--- src/rtl/mips_pkg.sv ---
// Shared MIPS core definitions: opcodes, the canonical NOP encoding and the fetch FSM states.
package mips_pkg;

  localparam logic [5:0] OP_RTYPE = 6'b000000;
  localparam logic [5:0] OP_LW    = 6'b100011;
  localparam logic [5:0] OP_SW    = 6'b101011;
  localparam logic [5:0] OP_BEQ   = 6'b000100;
  localparam logic [5:0] OP_ADDI  = 6'b001000;
  localparam logic [5:0] OP_J     = 6'b000010;

  // sll $0,$0,0 -- the architectural NOP used for bubbles
  localparam logic [31:0] NOP_INSTR = 32'h0000_0000;

  typedef enum logic {
    FETCH = 1'b0,
    HOLD  = 1'b1
  } fetch_state_t;

  // J-type target: upper PC nibble of the delay-free successor plus the 26-bit word index
  function automatic logic [31:0] jump_target(input logic [31:0] pc_plus4,
                                              input logic [31:0] instr);
    return {pc_plus4[31:28], instr[25:0], 2'b00};
  endfunction

endpackage

--- src/rtl/if_id_reg.sv ---
// IF/ID pipeline register. Priority: reset > bubble > load > hold.
module if_id_reg
  import mips_pkg::*;
(
  input  logic        clk,
  input  logic        reset,
  input  logic        bubble,
  input  logic        load,
  input  logic [31:0] load_instr,
  input  logic [31:0] load_pc_plus4,
  output logic        valid,
  output logic [31:0] instr,
  output logic [31:0] pc_plus4
);

  // NOTE: state is updated with non-blocking assignments so every flop samples pre-edge values.
  always_ff @(posedge clk) begin
    if (reset) begin
      valid    <= 1'b0;
      instr    <= NOP_INSTR;
      pc_plus4 <= 32'h0;
    end else if (bubble) begin
      valid <= 1'b0;
      instr <= NOP_INSTR;
    end else if (load) begin
      valid    <= 1'b1;
      instr    <= load_instr;
      pc_plus4 <= load_pc_plus4;
    end
  end

endmodule

--- src/rtl/fetch_stage.sv ---
// Instruction fetch stage: PC, imem request, stall/redirect handling and the IF/ID register.
module fetch_stage
  import mips_pkg::*;
#(
  parameter logic [31:0] RESET_PC  = 32'h0000_0000,
  parameter int          CNT_WIDTH = 32
) (
  input  logic                 clk,
  input  logic                 reset,
  output logic                 imem_req,
  output logic [31:0]          imem_addr,
  input  logic [31:0]          imem_rdata,
  input  logic                 imem_ready,
  input  logic                 stall,
  input  logic                 branch_taken,
  input  logic [31:0]          branch_target,
  input  logic                 jump,
  output logic                 if_id_valid,
  output logic [31:0]          if_id_instr,
  output logic [31:0]          if_id_pc_plus4,
  output logic [5:0]           id_opcode,
  output logic [CNT_WIDTH-1:0] fetch_count
);

  fetch_state_t state, state_next;

  logic [31:0]          pc, pc_next;
  logic [31:0]          pc_plus4;
  logic [31:0]          hold_instr, hold_pc_plus4;
  logic                 hold_valid;

  logic                 redirect;
  logic [31:0]          redirect_pc;

  logic                 ifid_load, ifid_bubble;
  logic [31:0]          ifid_load_instr, ifid_load_pc_plus4;
  logic                 hold_capture, hold_release;
  logic                 count_inc;

  assign pc_plus4  = pc + 32'd4;
  assign imem_addr = pc;
  assign imem_req  = !reset && (state == FETCH);
  assign id_opcode = if_id_instr[31:26];

  // A jump is only real when IF/ID actually holds the J instruction.
  assign redirect    = branch_taken || (jump && if_id_valid);
  assign redirect_pc = (branch_taken ? branch_target
                                     : jump_target(if_id_pc_plus4, if_id_instr)) & ~32'h3;

  // State register
  always_ff @(posedge clk) begin
    if (reset) state <= FETCH;
    else       state <= state_next;
  end

  // Next-state logic
  always_comb begin
    // NOTE: assigning a default first keeps every path covered so no latch is inferred.
    state_next = state;
    if (redirect) begin
      state_next = FETCH;
    end else begin
      unique case (state)
        FETCH: if (imem_ready && stall)   state_next = HOLD;
        HOLD:  if (!stall && hold_valid)  state_next = FETCH;
        default:                          state_next = FETCH;
      endcase
    end
  end

  // Output / datapath control logic
  always_comb begin
    pc_next            = pc;
    ifid_load          = 1'b0;
    ifid_bubble        = 1'b0;
    ifid_load_instr    = imem_rdata;
    ifid_load_pc_plus4 = pc_plus4;
    hold_capture       = 1'b0;
    hold_release       = 1'b0;
    count_inc          = 1'b0;

    if (redirect) begin
      // Redirect wins over stall and discards whatever memory returned this cycle.
      pc_next     = redirect_pc;
      ifid_bubble = 1'b1;
    end else begin
      unique case (state)
        FETCH: begin
          if (imem_ready) begin
            pc_next = pc_plus4;
            if (stall) begin
              hold_capture = 1'b1;
            end else begin
              ifid_load = 1'b1;
              count_inc = 1'b1;
            end
          end else if (!stall) begin
            ifid_bubble = 1'b1;
          end
        end
        HOLD: begin
          if (!stall && hold_valid) begin
            ifid_load          = 1'b1;
            ifid_load_instr    = hold_instr;
            ifid_load_pc_plus4 = hold_pc_plus4;
            hold_release       = 1'b1;
            count_inc          = 1'b1;
          end
        end
        default: ;
      endcase
    end
  end

  // PC, hold buffer and performance counter
  always_ff @(posedge clk) begin
    if (reset) begin
      pc            <= RESET_PC;
      hold_instr    <= NOP_INSTR;
      hold_pc_plus4 <= 32'h0;
      hold_valid    <= 1'b0;
      fetch_count   <= '0;
    end else begin
      pc <= pc_next;
      if (hold_capture) begin
        hold_instr    <= imem_rdata;
        hold_pc_plus4 <= pc_plus4;
        hold_valid    <= 1'b1;
      end else if (redirect || hold_release) begin
        hold_valid <= 1'b0;
      end
      if (count_inc) fetch_count <= fetch_count + CNT_WIDTH'(1);
    end
  end

  if_id_reg u_if_id_reg (
    .clk           (clk),
    .reset         (reset),
    .bubble        (ifid_bubble),
    .load          (ifid_load),
    .load_instr    (ifid_load_instr),
    .load_pc_plus4 (ifid_load_pc_plus4),
    .valid         (if_id_valid),
    .instr         (if_id_instr),
    .pc_plus4      (if_id_pc_plus4)
  );

endmodule

--- config.mk ---
export PLATFORM = ihp-sg13g2
export DESIGN_NAME = fetch_stage
export DESIGN_NICKNAME = d
export VERILOG_FILES = /design/src/rtl/mips_pkg.sv /design/src/rtl/if_id_reg.sv /design/src/rtl/fetch_stage.sv
export SDC_FILE = /design/constraint.sdc
export NUM_CORES = 1
export LEC_CHECK = 0
export BUFFER_PORTS_ARGS = -buffer_cell sg13g2_buf_1
export CORE_UTILIZATION = 48
export DETAILED_ROUTE_END_ITERATION = 16
export GPL_ROUTABILITY_DRIVEN = 0
export GPL_TIMING_DRIVEN = 0
export PLACE_DENSITY = 0.72
export SLEW_MARGIN = 20
export SYNTH_ARGS = -nofsm -noshare
export SYNTH_HDL_FRONTEND = slang
export SYNTH_SLANG_ARGS = --single-unit
--- constraint.sdc ---
create_clock -name clk -period 1.5 [get_ports clk]
set_clock_uncertainty 0.1 [all_clocks]
set_input_delay 0.225 -clock clk [delete_from_list [all_inputs] [get_ports clk]]
set_output_delay 0.225 -clock clk [all_outputs]
set_load 0.05 [all_outputs]
* After elaboration in Yosys (flattened, before gate mapping)
Cells that the tools add are included. W data, S select, Z words.
Operators by class: $add $sub $neg 2, equality and inequality tests 1, muxes and demuxes 29, bitwise logic cells 2, reduce and logical (&&, ||, !) cells 15
Operator list (count):
- $mux W32 | 10
- $add A32 B1 Y32 const B | 1
- $add A32 B3 Y32 const B | 1
- $mux W1 | 17
- $reduce_and A2 Y1 | 3
- $logic_and A1 B1 Y1 | 4
- $pmux W1 S2 | 2
- $reduce_bool A2 Y1 | 2
- $reduce_or A2 Y1 | 2
- $logic_not A1 Y1 | 2
- $logic_or A1 B1 Y1 | 2
- $ne A2 B1 Y1 const B | 1
- $not A1 Y1 | 2
Word-level totals: register bits after elaboration 195, bits of input ports 70, output and inout port bits 136

* Longest topological paths before layout
Gate-level depths: netlist of run 1.
depth in word-level cells 8, mapped depth 9, depth with buffers taken out 5

* Modules after synthesis
A second synthesis of run 1 with hierarchy kept.
Unflattened totals: cells, all modules 1153, area total of the unflattened synthesis 19117.3 um2
Modules (own cells, without submodules):
- fetch_stage | instances 1, cells an instance 869, area an instance 13574.3 um2, seq. area each 6172.6 um2
- if_id_reg | instances 1, cells an instance 284, area an instance 5543.0 um2, seq. area each 3184.3 um2

* Worst setup path after synthesis of run 1
No wires, ideal clock.
path type reg2reg, start register pc[6] (netlist: imem_addr[6]), end register pc[28] (netlist: imem_addr[28]), arrival 1.430 ns, required time 1.276 ns, path slack -0.154 ns, cell stages (with the launch flop) 8, path buffers 2, path through dfrbpq_1 -> buf_16 -> nand4_1 -> buf_4 -> nor4_2 -> nand3_1 -> and3_1 -> or4_1
Between the ends: cells in the longest elaborated chain, start to end 4
Ends and longest elaborated chain:
- start: declaration | line fetch_stage.sv:27 | logic [31:0] pc, pc_next;
- start signal: assignment | line fetch_stage.sv:124 | pc <= pc_next;
- $add A32 B3 Y32 | line fetch_stage.sv:40 | assign pc_plus4 = pc + 32'd4;
- $mux W32 | line fetch_stage.sv:89 | if (imem_ready) begin
- $mux W32 | line fetch_stage.sv:87 | unique case (state)
- $mux W32 | line fetch_stage.sv:82 | if (redirect) begin
No other way between the ends. The select of a mux whose other input is x is not followed. A chain may end at the register's enable or synchronous reset.

* Worst setup path after layout of run 1
start register pc[15] (netlist: imem_addr[15]), end register pc[31] (netlist: imem_addr[31])
The elaborated chain is that of the path after synthesis.

==> results.txt, run 1 <==
The flow ran to the end, but the final reports show violations. The final reports fail on max-fanout violations, negative setup slack. The insertion delay to the later sink of the worst-skew pair is 0.38 ns. The largest vdd supply drop came out at between 9 and 10 mV. In this run, CTS created clock tree buffers numbering 49. The number of hold-slack violations in the final timing report came to 0.

Using the TritonRoute via totals, the vias-per-cell ratio works out to 6.11. Sequential elements use 49.0% of the synthesized area. Traced cell by cell, the critical path runs through buf_16 -> nand4_1 -> buf_2 -> buf_8 -> nor4_2 -> buf_2 -> nand4_1 -> xor2_1 -> o21ai_1. The final total negative setup slack is -0.0145 ns. The DRC violations left came out at 0. The count of synthesis-stage warnings from yosys is 1. In this run the vertical extent of the chip is 234 um. The number of nets with antenna violations after routing is 0.

The standard cell with the maximum stage delay on the critical path is sg13g2_dfrbpq_2. The synthesized instance count is 1210. The final max-slew violation count was 0. Setup repair after global routing could not meet its margin everywhere. The critical path arrival came out at 1.64 ns. The average footprint of a synthesized cell came out at approximately 16 sq um.

The overall fraction of global-route tracks in use came out at 13.7%. After synthesis the cells add up to 18900 sq um. The count of input and output buffers is 197. The first-pass GRT wire length came out at between 80 and 90 mm. The I/O pin total is 206. The pre-CTS worst setup slack came out at -0.851 ns. The detailed-route via count came out at 11600. The area of the die is 54500 sq um.

The design area came out at approximately 27000 sq um. The maximum number of pins on one net before global-route repair is 17. Summing all placed instances gives a cell area of 22400 sq um.

The highest net fanout along the worst path came out at 7. Together, buffers and inverters on the worst path number 4. The period utilization came out at 101%.

The share of layout cells above drive strength 1 is 15.5%. For this design the ratio of total power to cell area is 481 nW/um^2. The die width is approximately 230 um. The wire length per cell after detailed routing came out at 31.0 um. The worst setup path is captured at a register. The library cells used most frequently in the layout, excluding fill and tap cells, are sg13g2_buf_1 (393), sg13g2_tiehi (189), sg13g2_nand2_1 (151), sg13g2_dfrbpq_1 (149), sg13g2_a21oi_1 (141).

The estimated wirelength of the detail-placed design is 44.1 mm. Across all setup checks in the final design, the least slack found is -0.00931 ns. The root buffer cell is sg13g2_buf_8. The leading cell type in the layout, fill and taps excluded is sg13g2_buf_1.

The post-layout minimum cycle time came out at 1.51 ns. The length of the first detailed-routing pass in iterations came out at 5. The starting density of the core came out at 48.5%. Cells fill 69.0% of the core in the end. The max-fanout violation count is 1. The synthesized netlist contains 34 unique library cells. STA classifies the critical path startpoint as a register. The H-tree was split into 5 levels. The flip-flop and latch count after synthesis came out at 189. The area growth from synthesis to layout is 42.2%.

Across the run, the number of max-cap violations was 0. The placeable core region came out at just under 40000 sq um. For this run, the slowest stage of the critical path takes around 0.21 ns. The final wirelength came out at 58.5 mm. The routed length on Metal2 is 27.6 mm.

The sum of Metal3 wire segment lengths after detailed routing came out at roughly 25 mm. For the worst setup path, the data required time is 1.64 ns. The clock transition at the registers of the reported paths is 0.03 ns.

The worst pin sits at a relative slew slack of 88.0%. The number of nets in the layout is 1954. After layout, the design draws a total of between 10 and 15 mW. The initial antenna violation count is 0. The worst min-delay path class is in2reg. The number of antenna repair diodes came out at 0.

In this run the static leakage power is 938 nW. TritonCTS built the clock tree. The number of DRC markers after the initial detailed-route iteration is 870. The maximum count of clock buffers along a single path is 3. The most used flip-flop cell after synthesis is sg13g2_dfrbpq_1. The number of placement rows came out at 52. The total grt overflow is 0. The number of global-route vias before repair is around 11000. The routed length on Metal4 is 6.09 mm.

The worst setup path category is reg2reg. Grouping stages by cell kind, the critical path spends the most delay in buffers and inverters. Setup violations remaining at the end of the flow were counted as 2. For the pin with the worst max-slew slack, the measured transition is 0.301 ns.

The number of well taps came out at 0. The total clock sinks is 189. Timing would allow up to 0.663 GHz.
## power breakdown
part           internal (mW)  switching [mW]
sequential              6.99          0.0714
combinational          0.379           0.658
clock                   3.21            1.64
## per-layer routing
metal | GRT usage (%) | share of wire [%] | vias to the layer above
Metal1 | - | - | 5540
Metal2 | 33.3 | 47 | 5259
Metal3 | 21.2 | 42 | 733
Metal4 | 1.54 | 10 | 22
Metal5 | 0 | 0.44 | -
## what timing repair did
item	CTS	global route
gates resized for setup	162	109
setup endpoints to repair	173	175
setup buffers	49	81
pin swaps	22	69
hold buffers	41	1
endpoints found under the hold margin	72	1
## per-stage QoR
step	hold slack (ns)	instances
floorplan	0.179	1401
global placement	0.186	1598
detailed placement	0.191	1682
CTS	0.000579	1827
global route	0.00271	1890
finish	0.0197	1890
## worst reg2reg max path, stage delays in order (launching register included)
cell	delay, ns
sg13g2_dfrbpq_2	0.21
sg13g2_buf_16	0.08
sg13g2_nand4_1	0.09
sg13g2_buf_2	0.12
sg13g2_buf_8	0.08
sg13g2_nor4_2	0.18
sg13g2_buf_2	0.14
sg13g2_nand4_1	0.13
sg13g2_xor2_1	0.13
sg13g2_o21ai_1	0.10
## Yosys cell counts, types with 5 or more instances
master           count  area share, %
sg13g2_a21o_1        8           0.54
sg13g2_a21oi_1     149            7.1
sg13g2_a221oi_1     13            1.0
sg13g2_a22oi_1      77            4.4
sg13g2_and2_1       10           0.48
sg13g2_and3_1        9           0.60
sg13g2_buf_1        98            3.8
sg13g2_buf_2        16           0.77
sg13g2_buf_4        14            1.1
sg13g2_buf_8         8            1.0
sg13g2_dfrbpq_1    189             49
sg13g2_inv_1        35            1.0
sg13g2_mux2_1       21            2.0
sg13g2_nand2_1     154            5.9
sg13g2_nand2b_1     17           0.82
sg13g2_nand3_1      22            1.1
sg13g2_nand3b_1      5           0.34
sg13g2_nand4_1      22            1.3
sg13g2_nor2_1       80            3.1
sg13g2_nor2b_1      39            1.9
sg13g2_nor3_1       53            2.5
sg13g2_nor4_1       25            1.4
sg13g2_o21ai_1      80            3.8
sg13g2_or3_1        12           0.81
sg13g2_or4_1         8           0.61
sg13g2_xnor2_1      22            1.7
sg13g2_xor2_1        8           0.61
## state kept, by name, indices dropped and copies added, names as in the netlist
signal and flops:
hold_instr 32, u_if_id_reg.pc_plus4 30, u_if_id_reg.instr 32, hold_valid 1, fetch_count 32, hold_pc_plus4 30
imem_addr 30, state 1, u_if_id_reg.valid 1
## layout make-up
type | instances | area, sq um
Timing Repair Buffer | 449 | 4400
Multi-Input combinational cell | 847 | 8610
Buffer | 120 | 1410
Clock buffer | 54 | 1540
Inverter | 35 | 192
Sequential cell | 189 | 9330
Tie cell | 193 | 1400
Clock inverter | 3 | 16.3
Fill cell | 1851 | 12100
## cells by family after synthesis
| logic type | count (synthesis) | synth area share, % |
|---|---|---|
| xor gates and xnor gates | 30 | 2.30 |
| muxes | 21 | 2.01 |
| DFF | 189 | 49.0 |
| AOI/OAI and AO/OA | 327 | 16.9 |
| and+or+nand+nor | 469 | 21.9 |
| buffers and inverters | 172 | 7.85 |
| other | 2 | 0.0768 |
## path summary, 6_finish.rpt
| path | slack, ns | start | to | depth (start not counted) |
|---|---|---|---|---|
| worst max register to register | -0.009 | imem_addr[15] | imem_addr[31] | 9 |
| worst min-delay path | 0.02 | branch_target[16] | imem_addr[16] | 3 |
| worst max-delay path | -0.009 | imem_addr[15] | imem_addr[31] | 9 |
| worst min register to register | 0.20 | hold_instr[14] | hold_instr[14] | 2 |
Power figures use the tool's default switching activity.
==> run 2, diff against run 1 <==
--- a/config.mk
+++ b/config.mk
@@ -6,11 +6,13 @@
 export NUM_CORES = 1
 export LEC_CHECK = 0
 export BUFFER_PORTS_ARGS = -buffer_cell sg13g2_buf_1
-export CORE_UTILIZATION = 48
+export CELL_PAD_IN_SITES_DETAIL_PLACEMENT = 1
+export CELL_PAD_IN_SITES_GLOBAL_PLACEMENT = 1
+export CORE_UTILIZATION = 40
 export DETAILED_ROUTE_END_ITERATION = 16
 export GPL_ROUTABILITY_DRIVEN = 0
 export GPL_TIMING_DRIVEN = 0
-export PLACE_DENSITY = 0.72
+export PLACE_DENSITY = 0.76
 export SLEW_MARGIN = 20
 export SYNTH_ARGS = -nofsm -noshare
 export SYNTH_HDL_FRONTEND = slang
==> results.txt, run 2 (synthesized netlist as in run 1, its figures left out) <==
The critical path arrival is 1.78 ns (+0.14 ns). The largest registers in the layout are fetch_count (32), hold_instr (32), u_if_id_reg.instr (32). The routed length on Metal2 is 32.8 mm (+19%). The total CTS buffers is 49 (unchanged). The headroom to the max-slew limit is 87.2% (-0.81 points).

The final max-slew violation count is 0 (unchanged). The sum of Metal3 wire segment lengths after detailed routing came out at 28.1 mm (+14%). The height of the chip came to 252 um (+8.1%). The run finished, with violations left.

The post-layout minimum cycle time is 1.62 ns (+0.114 ns). STA classifies the critical path endpoint as a register. The post-detailed-route via-to-cell ratio is 6.19 (+1.3%). The standard cell with the maximum stage delay on the critical path is sg13g2_nor4_2. The length of the first detailed-routing pass in iterations came out at 5 (unchanged). The period utilization was 108% (+7.6 points). The static power due to leakage is 1200 nW (+28%). The count of input and output buffers was 197 (unchanged). TritonCTS built the clock tree.

The library cell used most frequently in the layout, excluding fill and tap cells, is sg13g2_buf_1. STA classifies the critical path startpoint as a register. The post-layout worst setup margin was -0.123 ns (-0.114 ns).

Traced cell by cell, the critical path runs through buf_4 -> nand3_1 -> buf_2 -> buf_1 -> nor4_2 -> and2_2 -> nor3_1 -> or4_1. The deepest level of the CTS H-tree came to 5 (unchanged). The buffer and inverter count on the worst path is 3 (-1). The number of placement rows came to 57 (+9.6%).

The area growth from synthesis to layout is 44.3%. The largest vdd supply drop is 6.43 mV (-34%). The share of layout cells above drive strength 1 came out at 17.0% (+1.5 points).

The total clock sinks is 189 (unchanged). The max-cap violation count came to 0 (unchanged). The final total negative setup slack was -1.29 ns (-1.28 ns). The highest net fanout along the worst path came out at 6 (-1). The top cell types in the final layout, fill and taps aside, are sg13g2_buf_1 (364), sg13g2_tiehi (189), sg13g2_nand2_1 (152), sg13g2_dfrbpq_1 (152), sg13g2_a21oi_1 (138).

The maximum count of clock buffers along a single path is 3 (unchanged). The checks that failed: max-fanout violations, negative setup slack. The I/O pin total came out at 206 (unchanged).

The final count of negative-setup-slack endpoints was 37 (+35). The total grt overflow came out at 0 (unchanged). The die width came out at 252 um (+8.1%). The initial antenna violation count came to 0 (unchanged). The number of antenna repair diodes was 0 (unchanged).

The critical path is of the reg2reg type. The number of nets in the layout is 1946 (-0.41%). The placeable core region came out at 46700 sq um (+20%). The clock transition at the registers of the reported paths came to 0.03 ns (about the same). The starting density of the core is 40.5% (-8.1 points). The number of global-route vias before repair came out at 11500 (+3.7%). The number of DRC markers after the initial detailed-route iteration came out at 812 (-6.7%). The area of the die came to 63700 sq um (+17%). The end-of-flow core utilization came out at 58.4% (-11 points). The number of nets with antenna violations after routing is 0 (unchanged). The required time of the critical path was 1.66 ns (+0.02 ns).

The number of hold-slack violations in the final timing report came out at 0 (unchanged). The detailed-route via count was 11700 (+1.0%). The power per cell area came out at 481 nW/um^2 (about the same). The insertion delay to the later sink of the worst-skew pair is 0.38 ns (about the same). The worst min-delay path class is in2reg. The overall fraction of global-route tracks in use is 12.7% (-0.98 points). The maximum number of pins on one net before global-route repair came out at 17 (unchanged). The number of well taps came out at 0 (unchanged). The wire length per cell after detailed routing is 35.3 um (+14%). The stage delay of the slowest cell on the critical path was 0.24 ns (+0.03 ns). The max-fanout violation count came out at 1 (unchanged). Setup repair after global routing could not meet its margin everywhere. The pin slew with the least headroom to its limit is 0.321 ns (+0.0203 ns). The estimated wirelength of the detail-placed design came out at 48.4 mm (+9.8%).

The root buffer cell is sg13g2_buf_8. The maximum clock frequency came out at 0.616 GHz (-7.0%). On the critical path the largest part of the delay comes from simple AND/OR/NAND/NOR gates. The first-pass GRT wire length is 91.0 mm (+8.0%).

The final wirelength is 66.5 mm (+14%). The DRC violations left came to 0 (unchanged). The routed length on Metal4 is 5.51 mm (-9.5%).
-- run 2: final cells by class --
cell class	instances	area [sq um]
buffer	123	1530
clock buffer	57	1560
clock inverter	3	16.3
fill	3153	19500
inverter	35	192
multi-input combinational	847	8640
sequential	189	9330
tie	193	1400
timing repair buffer	438	4620
-- run 2: worst paths after layout --
kind	start	endpoint	slack (ns)	depth (start not counted)
worst max register to register	imem_addr[8]	imem_addr[30]	-0.12	8
worst max-delay path	imem_addr[8]	imem_addr[30]	-0.12	8
worst min register to register	hold_instr[23]	hold_instr[23]	0.20	2
worst min-delay path	branch_target[16]	imem_addr[16]	0.03	3
-- run 2: power by group --
group / internal, mW / switching (mW)
Combinational: 0.407 / 0.700
Sequential: 6.99 / 0.0698
Clock: 3.24 / 1.73
Total: 10.6 / 2.50
-- run 2: metrics by stage --
stage               worst slack (ns)  power, mW  instance area [sq um]  cells  hold slack [ns]
detailed placement            -0.950       7.98                  22400   1682            0.193
floorplan                    -0.0364       7.63                  20400   1401            0.179
CTS                          -0.0262       13.0                  25800   1817          0.00127
global route                  -0.164       13.4                  27300   1885         -0.00198
finish                        -0.123       13.1                  27300   1885           0.0329
global placement              -0.484       7.92                  21800   1598            0.187
-- run 2: repair_timing --
item                       CTS  global route
pin swaps                   25            96
cloned                       0             0
setup buffers               42            73
gates resized for setup    168           141
hold buffers                41             3
setup endpoints to repair  180           167
hold endpoints to repair    70             3
-- run 2: worst register-to-register path: stages, from the launching register on --
cell             delay, ns
sg13g2_dfrbpq_2       0.18
sg13g2_buf_4          0.11
sg13g2_nand3_1        0.15
sg13g2_buf_2          0.13
sg13g2_buf_1          0.12
sg13g2_nor4_2         0.24
sg13g2_and2_2         0.19
sg13g2_nor3_1         0.06
sg13g2_or4_1          0.21
-- run 2: routing by layer --
layer   GRT usage, %  vias up  share of wire [%]
Metal1             -     5539                  -
Metal2          31.3     5559                 49
Metal3          19.9      556                 42
Metal4         0.731       17                8.3
Metal5             0        -               0.23
==> run 3, diff against run 2 <==
==> constraint.sdc (replaced) <==
create_clock -name clk -period 1.3 [get_ports clk]
set_clock_uncertainty 0.1 [all_clocks]
set_input_delay 0.195 -clock clk [delete_from_list [all_inputs] [get_ports clk]]
set_output_delay 0.195 -clock clk [all_outputs]
set_load 0.05 [all_outputs]
==> results.txt, run 3 (synthesized netlist as in run 1, its figures left out) <==
The final wirelength is 85.4 mm (+28%). The overall power consumption is 15.7 mW (+20%). The wire length per cell after detailed routing is 42.8 um (+21%).

The worst register-to-register path begins at imem_addr[11]. The tightest min-delay check is of the in2reg type. The pin slew with the least headroom to its limit is 0.352 ns (+0.0314 ns). The Metal4 usage came out at 2.27% (+1.5 points). The final count of negative-setup-slack endpoints came to 185 (+400%). In the final layout, the registers with the most flip-flops are fetch_count (32), hold_instr (32), u_if_id_reg.instr (32). The number of antenna repair diodes came out at 0 (unchanged). The final max-slew violation count came to 0 (unchanged). The maximum clock frequency came out at 0.564 GHz (-8.4%).

The number of well taps came to 0 (unchanged). The first-pass GRT wire length was 104 mm (+14%). The number of global-route vias before repair came to 12400 (+8.2%).

The max-fanout violation count is 1 (unchanged). The flow ran to the end, but the final reports show violations. The area of the die came out at 63700 sq um (unchanged). Leaving out fill and tap cells, the most frequent cell in the layout is sg13g2_buf_1. The Metal3 track utilization from global routing came out at 21.3% (+1.4 points). The number of hold-slack violations in the final timing report is 0 (unchanged). The headroom to the max-slew limit is 85.9% (-1.3 points).

The length of the first detailed-routing pass in iterations is 5 (unchanged). The end-of-flow core utilization is 66.5% (+8.1 points). The overall fraction of global-route tracks in use is 14.5% (+1.8 points).

TritonCTS built the clock tree. The worst hold path begins at branch_target[28]. The area growth from synthesis to layout is 64.3%. The global routing usage on Metal2 came out at 36.4% (+5.0 points). The worst setup path category is reg2reg. STA classifies the critical path startpoint as a register. The total CTS buffers came out at 49 (unchanged). The checks that failed: max-fanout violations, negative setup slack. The number of placement rows was 57 (unchanged). The total grt overflow came to 0 (unchanged). The busiest layer in global routing is Metal2.

The placeable core region came to 46700 sq um (unchanged). The static power due to leakage is 1020 nW (-15%). The post-detailed-route via-to-cell ratio came to 6.87 (+11%). The insertion delay to the later sink of the worst-skew pair is 0.39 ns (about the same). The starting density of the core is 40.5% (unchanged). The initial antenna violation count is 0 (unchanged).

The placed cell count came to 1682 (unchanged). The estimated wirelength of the detail-placed design came out at 48.1 mm (-0.56%). The required time of the critical path is 1.41 ns (-0.25 ns). The period utilization is 136% (+28 points). In the layout the commonest cells are sg13g2_buf_1 (367), sg13g2_tiehi (189), sg13g2_dfrbpq_1 (148), sg13g2_buf_8 (122), sg13g2_nand2_1 (96). The max-cap violation count is 0 (unchanged). The clock transition at the registers of the reported paths came to 0.04 ns (about the same).

The power per cell area came out at 506 nW/um^2 (+5.2%). The number of fill cells in the layout is 2969 (-5.8%). The share of layout cells above drive strength 1 was 29.4% (+12 points). The DRC violations left is 0 (unchanged). The number of DRC markers after the initial detailed-route iteration came out at 1397 (+72%). The maximum number of pins on one net before global-route repair is 17 (unchanged). The total clock sinks is 189 (unchanged). The final instance count without filler cells is 1996 (+5.9%). The number of nets in the layout is 2056 (+5.7%). The detailed-route via count came out at 13700 (+17%). The count of input and output buffers came out at 197 (unchanged). The root buffer cell is sg13g2_buf_8. The die width came out at 252 um (unchanged). The height of the chip came out at 252 um (unchanged). The post-layout worst setup margin is -0.472 ns (-0.349 ns).

The number of nets with antenna violations after routing is 0 (unchanged). Setup repair after global routing could not meet its margin everywhere. The origin of the worst setup path is imem_addr[11].

STA classifies the critical path endpoint as a register. The I/O pin total is 206 (unchanged). The largest vdd supply drop was 9.45 mV (+47%). The post-layout minimum cycle time came out at 1.77 ns (+0.149 ns). The deepest level of the CTS H-tree is 5 (unchanged). The critical path arrival came to 1.88 ns (+0.10 ns). The highest net fanout along the worst path came to 6 (unchanged). The final total negative setup slack is -39.85 ns (-38.55 ns).

The maximum count of clock buffers along a single path was 3 (unchanged).
## run 3: cell types whose count changed in the layout (fill, tap and decap cells not counted), moves of 4 or more
cell | before | now
sg13g2_a21oi_1 | 138 | 70
sg13g2_a21oi_2 | 11 | 79
sg13g2_nand2_1 | 152 | 96
sg13g2_nand2_2 | 2 | 58
sg13g2_buf_16 | 28 | 69
sg13g2_buf_8 | 85 | 122
sg13g2_buf_2 | 60 | 90
sg13g2_nor2_1 | 75 | 58
sg13g2_nor2_2 | 5 | 22
sg13g2_nor3_1 | 26 | 16
sg13g2_nor3_2 | 28 | 38
sg13g2_dfrbpq_1 | 152 | 148
sg13g2_dfrbpq_2 | 37 | 41
## run 3: per-layer routing
metal   up-vias  routed length (um)
Metal4       44               10900
Metal3     1071               32700
Metal1     5757                   -
Metal5        -                 569
Metal2     6834               41200
## run 3: final cells by class
class                   instances  area, sq um  area share [%]
repair buffers                563         7300            23.5
inverters                      35          192           0.619
multi-input cells             847         9390            30.2
clock inverters                 3         16.3          0.0526
plain buffers                 108         1880            6.05
clock buffers                  58         1570            5.05
tie cells                     193         1400            4.51
flip-flops and latches        189         9330            30.0
## run 3: path summary, 6_finish.rpt
kind	endpoint	slack (ns)	cells after the start
setup / recovery	imem_addr[18]	-0.47	10
hold / removal	imem_addr[28]	0.07	4
setup reg to reg	imem_addr[18]	-0.47	10
hold reg to reg	hold_instr[15]	0.20	2
## run 3: power breakdown
group	total (mW)	internal (mW)	switching, mW
Clock	5.85	3.75	2.10
Combinational	1.71	0.710	1.00
Sequential	8.16	8.06	0.0964
Total	15.7	12.5	3.20
## run 3: metrics by stage
stage	setup slack, ns	hold slack [ns]	cell area, sq um
floorplan	-0.191	0.179	20900
global placement	-0.586	0.187	22300
detailed placement	-1.16	0.191	23000
CTS	-0.192	0.0150	28700
global route	-0.441	0.0274	31100
finish	-0.472	0.0671	31100
## run 3: critical path, stage by stage (launching register included)
cell,delay (ns)
sg13g2_dfrbpq_2,0.21
sg13g2_buf_8,0.09
sg13g2_nand4_1,0.16
sg13g2_buf_2,0.15
sg13g2_buf_8,0.09
sg13g2_buf_8,0.08
sg13g2_nor4_2,0.18
sg13g2_buf_2,0.15
sg13g2_o21ai_1,0.09
sg13g2_nor2b_1,0.11
sg13g2_nor3_1,0.20
## run 3: timing repair
item | CTS | global route
gates resized for setup | 374 | 286
pin swaps | 151 | 174
setup buffers | 153 | 96
hold buffers | 44 | 1
endpoints found under the hold margin | 77 | 1
endpoints found under the setup margin | 187 | 201
